$ cat src/rtl/div_frec_pkg.sv
// Shared constants for the div_frec programmable clock divider.
package div_frec_pkg;

   localparam int unsigned DIV_FREC_WIDTH = 16;

endpackage : div_frec_pkg

$ cat src/rtl/div_frec_if.sv
// Divider control/output bundle: divide value in, divided clock out.
interface div_frec_if
   import div_frec_pkg::*;
#(
   parameter int unsigned WIDTH = DIV_FREC_WIDTH
);

   logic [WIDTH-1:0] div;
   logic             clkd;

   // Consumer side: programs div, observes clkd
   modport master (
      output div,
      input  clkd
   );

   // Divider side: reads div, drives clkd
   modport slave (
      input  div,
      output clkd
   );

endinterface : div_frec_if

$ cat src/rtl/div_frec_counter.sv
// WIDTH-bit up counter with synchronous clear and a terminal flag (count >= limit).
module div_frec_counter
   import div_frec_pkg::*;
#(
   parameter int unsigned WIDTH = DIV_FREC_WIDTH
) (
   input  logic             clk,
   input  logic             rst,
   input  logic             clr_i,
   input  logic [WIDTH-1:0] limit_i,
   output logic             terminal_c
);

   logic [WIDTH-1:0] cnt_q;
   logic [WIDTH-1:0] cnt_d;

   // '>=' rather than '==' so a lowered limit ends the half-period at once instead of wrapping
   assign terminal_c = (cnt_q >= limit_i);

   // Next count: clear on request, otherwise increment (clear always wins at all-ones)
   always_comb begin
      cnt_d = WIDTH'(cnt_q + 1'b1);
      if (clr_i) begin
         cnt_d = '0;
      end
   end

   // Count register
   always_ff @(posedge clk or posedge rst) begin
      if (rst) begin
         cnt_q <= '0;
      end else begin
         cnt_q <= cnt_d;
      end
   end

endmodule : div_frec_counter

$ cat src/rtl/div_frec.sv
// Programmable frequency divider: clkd half-period = div+1 clk cycles.
// Optional macro DIV_FREC_DIV_LATCH_EN retimes div changes to half-period boundaries.
module div_frec
   import div_frec_pkg::*;
#(
   parameter int unsigned WIDTH = DIV_FREC_WIDTH
) (
   input  logic       clk,
   input  logic       rst,
   div_frec_if.slave  bus
);

   logic             terminal;
   logic [WIDTH-1:0] div_eff;
   logic             clkd_q;
   logic             clkd_d;

`ifdef DIV_FREC_DIV_LATCH_EN
   logic [WIDTH-1:0] div_q;
   logic [WIDTH-1:0] div_d;

   // Resample div only when a half-period ends; reset value 0 gives a 1-cycle first half-period
   always_comb begin
      div_d = div_q;
      if (terminal) begin
         div_d = bus.div;
      end
   end

   // Latched divide value
   always_ff @(posedge clk or posedge rst) begin
      if (rst) begin
         div_q <= '0;
      end else begin
         div_q <= div_d;
      end
   end

   assign div_eff = div_q;
`else
   assign div_eff = bus.div;
`endif

   // Half-period counter, cleared each time it reaches the effective limit
   div_frec_counter #(
      .WIDTH      (WIDTH)
   ) u_cnt (
      .clk        (clk),
      .rst        (rst),
      .clr_i      (terminal),
      .limit_i    (div_eff),
      .terminal_c (terminal)
   );

   // Toggle the divided clock at every half-period boundary
   always_comb begin
      clkd_d = clkd_q;
      if (terminal) begin
         clkd_d = ~clkd_q;
      end
   end

   // Divided clock flop; the only driver of clkd
   always_ff @(posedge clk or posedge rst) begin
      if (rst) begin
         clkd_q <= 1'b0;
      end else begin
         clkd_q <= clkd_d;
      end
   end

   assign bus.clkd = clkd_q;

endmodule : div_frec

$ cat src/flat_wrapper.sv
// flat-port wrapper written by rule: the top's interface ports become plain ports
module div_frec_flat import div_frec_pkg::*;
#(
   parameter int unsigned WIDTH = DIV_FREC_WIDTH
)
  (clk, rst, bus_div, bus_clkd);
  div_frec_if #(.WIDTH(WIDTH)) bus_i ();
  input  logic clk;
  input  logic rst;
  input wire logic [$bits(bus_i.div)-1:0] bus_div;
  output wire logic [$bits(bus_i.clkd)-1:0] bus_clkd;
  assign bus_i.div = bus_div;
  assign bus_clkd = bus_i.clkd;
  div_frec #(.WIDTH(WIDTH)) u_core (.clk(clk), .rst(rst), .bus(bus_i));
endmodule
$ cat config.mk
export PLATFORM = ihp-sg13g2
export DESIGN_NAME = div_frec_flat
export DESIGN_NICKNAME = d
export VERILOG_FILES = /design/src/rtl/div_frec_pkg.sv /design/src/rtl/div_frec_if.sv /design/src/rtl/div_frec_counter.sv /design/src/rtl/div_frec.sv /design/src/flat_wrapper.sv
export SDC_FILE = /design/constraint.sdc
export NUM_CORES = 1
export LEC_CHECK = 0
export ABC_AREA = 1
export ABC_CLOCK_PERIOD_IN_PS = 1600
export BUFFER_PORTS_ARGS = -buffer_cell sg13g2_buf_2
export CAP_MARGIN = 40
export CORE_AREA = 17 17 80 83
export CTS_CLUSTER_DIAMETER = 150
export CTS_CLUSTER_SIZE = 7
export DETAILED_ROUTE_END_ITERATION = 8
export DIE_AREA = 0 0 97 100
export PLACE_DENSITY = 0.7
export REMOVE_ABC_BUFFERS = 1
export SYNTH_ARGS = -nofsm -noshare
export SYNTH_HDL_FRONTEND = slang
export SYNTH_SLANG_ARGS = --single-unit
$ cat constraint.sdc
create_clock -name clk -period 1.6 [get_ports clk]
set_input_delay 0.24 -clock clk [delete_from_list [all_inputs] [get_ports clk]]
set_output_delay 0.24 -clock clk [all_outputs]
set_load 0.03 [all_outputs]
==> results.ini <==
[layout]
area_growth_syn_to_layout_pct=19.0
drive_gt1_share_pct=23.7
final_cells=186
multi_input_area_sq_um=851
n_antenna_cell=0
layout_commonest_cell=inv_1
layout.area.seq_sq_um=838
num-fill-cells=216
design_area_sq_mm=0.00222
final_cell_mix=33 x inv_1, 26 x nor2_1, 24 x buf_2
final_util_pct=58.8
fin_nets=203

[synthesis]
synth_warnings=1
syn_avg_cell_area_sq_um=13.1
yosysUniqueCellTypes=21
synth_top_area_share_pct=44.6
yosysSeqAreaShare_pct=44.6
synth-seq-cells=17
synth_area_sq_mm=0.00187
syn_inst=143
synthTopCellsByArea=dfrbpq_1 45%, nor2_1 10%, inv_1 8.7%, nor3_1 7.3%, nand2_1 7.0%
synth_largest_area_cell=dfrbpq_1

[timing]
drv_fanout=0
fmax_mhz=666
skew_ns=0.00484
tns_ns=0
setup_violations=0
tightest_slew_ns=0.192
relSlewSlack_pct=92.3
layout_setup_ws_ns=0.0989
rsz0062_at_grt=yes
finalCriticalPeriod_ns=1.50
hold_violations=0
finalCritPeriodShare_pct=93.8
slew_viol_final=0

[pwr]
combPwrFrac_pct=25.4
ir_drop_uv=6680
p_sw_share_pct=26.8
pwr_density_cell_mw_per_mm2=613
seqPwrFrac_pct=62.2
p_clk_share_pct=12.4
internal_power_uw=996
p_sw_uw=366
p_leak_uw=0.106

[setup_path]
crit_path_start_kind=flop
cp.arrival_ns=1.58
path_common_cell=nand2_2
crit_chain=nand2_2 -> nor2b_2 -> nand2_2 -> nor2_2 -> nand2_2 -> nor2_2 -> nand2_2 -> nor2_2 -> nand2_2 -> nor4_2 -> nand2_2 -> inv_4 -> nand2b_2 -> a21oi_2
r2r-start=u_core.u_cnt.cnt_q[0]
cp-end-kind=flop
r2r_slack_ns=0.1
timing.rr.end=u_core.u_cnt.cnt_q[14]
crit_slowest_cell=dfrbpq_2
r2r_cells=14
cp_max_fo=4
crit_required_ns=1.68
critPathMaxStageDelay_ns=0.21
critPathKind=reg2reg

[grt]
grt_max_degree=9
gr-usage-metal2_pct=15.0
metal4_usage_pct=0.107
grt_use_metal3_pct=6.99
grt_pass1_wl_um=5300
globalRouteOverflowTotal=0
grt_pass1_vias=936
grt_use_total_pct=5.22
grt_antenna_before_repair=0
top_usage_layer=Metal2

[placed_design]
place_congestion=0.460
placedCellCount=164
place_hpwl_um=2480
dpl_cell_area_sq_mm=0.00205
dp_slack_ns=0.119
port_buffers=18

[detailed_routing]
wire_per_inst_um=17.5
first_iter_violations=70
wirelength_um=3260
drtAntennaViolNets=0
vias=959
drcViolationCount=0
viasPerCell=5.16
firstDrtPassIters=4

[die]
core_region_area_sq_mm=0.00377
io-pin-count=19
rows=16
die_area_sq_mm=0.00970
start_util_pct=49.5
die_w_um=97
dieHeight_um=100
tap_cells=0

[outcome]
outcome=completed

[clock_network]
numCtsBuffers=5
clk_pin_slew_ns=0.06
htreeDepth=2
clk-insertion-delay-late_ns=0.19
clock_path_buffers=2
cts_tree=built
clockRootBuffer=buf_2
clock_sinks=17
cts_hold_buf=0

[hold_path]
hold_depth=2
whs_endpoint=u_core.u_cnt.cnt_q[15]
min-delay-path-class=reg2reg
min_from=u_core.u_cnt.cnt_q[15]

[run]
cap_violations=0

[final cells by class]
type                            instances  area share (%)
Clock buffer                            5            2.04
Timing Repair Buffer                   36            13.3
Multi-Input combinational cell         94            38.3
Sequential cell                        17            37.7
Inverter                               31            7.84
Clock inverter                          3           0.735
[synth_stat cells]
master / count
nor4_2: 1
a21oi_1: 2
nor2_1: 26
inv_1: 30
and3_1: 1
nand2b_1: 2
a22oi_1: 8
dfrbpq_1: 17
buf_2: 1
nor4_1: 1
o21ai_1: 2
nor2b_2: 1
nor2_2: 4
xnor2_1: 1
nand2_1: 18
nand3_1: 2
inv_4: 1
nand2b_2: 1
nor3_1: 15
a21oi_2: 2
nand2_2: 7
[worst max-delay path: cells and delay by family (launching register included)]
| family | cells | cell delay [ns] |
|---|---|---|
| and+or+nand+nor | 12 | 1.09 |
| buffers and inverters | 1 | 0.04 |
| DFF | 1 | 0.21 |
| AOI/OAI and AO/OA | 1 | 0.05 |
[sequential cells by signal, indices dropped and copies added, names as in the netlist]
signal,flops
u_core.u_cnt.cnt_q,16
u_core.bus.clkd,1
[routing by layer]
metal	routed length (um)	vias up
Metal1	-	547
Metal2	2000	394
Metal3	1200	18
Metal4	54	0
Metal5	0	-
[what timing repair did]
action | in CTS | in global routing
endpoints found under the hold margin | 0 | 0
setup buffers | 0 | 14
gates resized for setup | 0 | 3
setup endpoints to repair | 0 | 3
[stage by stage]
| step | total power (uW) | hold WS, ns |
|---|---|---|
| detailed placement | 1160 | 0.300 |
| floorplan | 1070 | 0.272 |
| global route | 1460 | 0.340 |
| finish | 1360 | 0.308 |
| global placement | 1140 | 0.292 |
| CTS | 1330 | 0.317 |
[power groups by stage]
stage	clock (uW)	combinational [uW]	sequential (uW)
CTS	175	312	841
global route	198	398	861
global placement	0	300	842
finish	169	346	847
floorplan	0	228	838
detailed placement	0	309	850
[cell families (layout without fill, tap and decap cells)]
| family | Yosys count | count (layout) | synth area share [%] |
|---|---|---|---|
| AND/OR/NAND/NOR | 79 | 79 | 36.6 |
| buffers and inverters | 32 | 75 | 9.82 |
| flip-flops | 17 | 17 | 44.6 |
| AO/OA/AOI/OAI | 14 | 14 | 8.15 |
| XOR/XNOR | 1 | 1 | 0.778 |
[worst max path at each step]
stage / from / end / slack, ns / cells after the start
after floorplan: u_core.u_cnt.cnt_q[0] / u_core.u_cnt.cnt_q[14] / 0.31 / 14
after global placement: bus_div[3] / u_core.u_cnt.cnt_q[7] / 0.13 / 18
after detailed placement: bus_div[3] / u_core.u_cnt.cnt_q[12] / 0.12 / 18
after CTS: u_core.u_cnt.cnt_q[0] / u_core.u_cnt.cnt_q[15] / 0.09 / 14
after global routing: u_core.u_cnt.cnt_q[0] / u_core.u_cnt.cnt_q[15] / -0.06 / 14
final: u_core.u_cnt.cnt_q[0] / u_core.u_cnt.cnt_q[14] / 0.1 / 14
No activity file was read; power rests on OpenSTA's default activity.
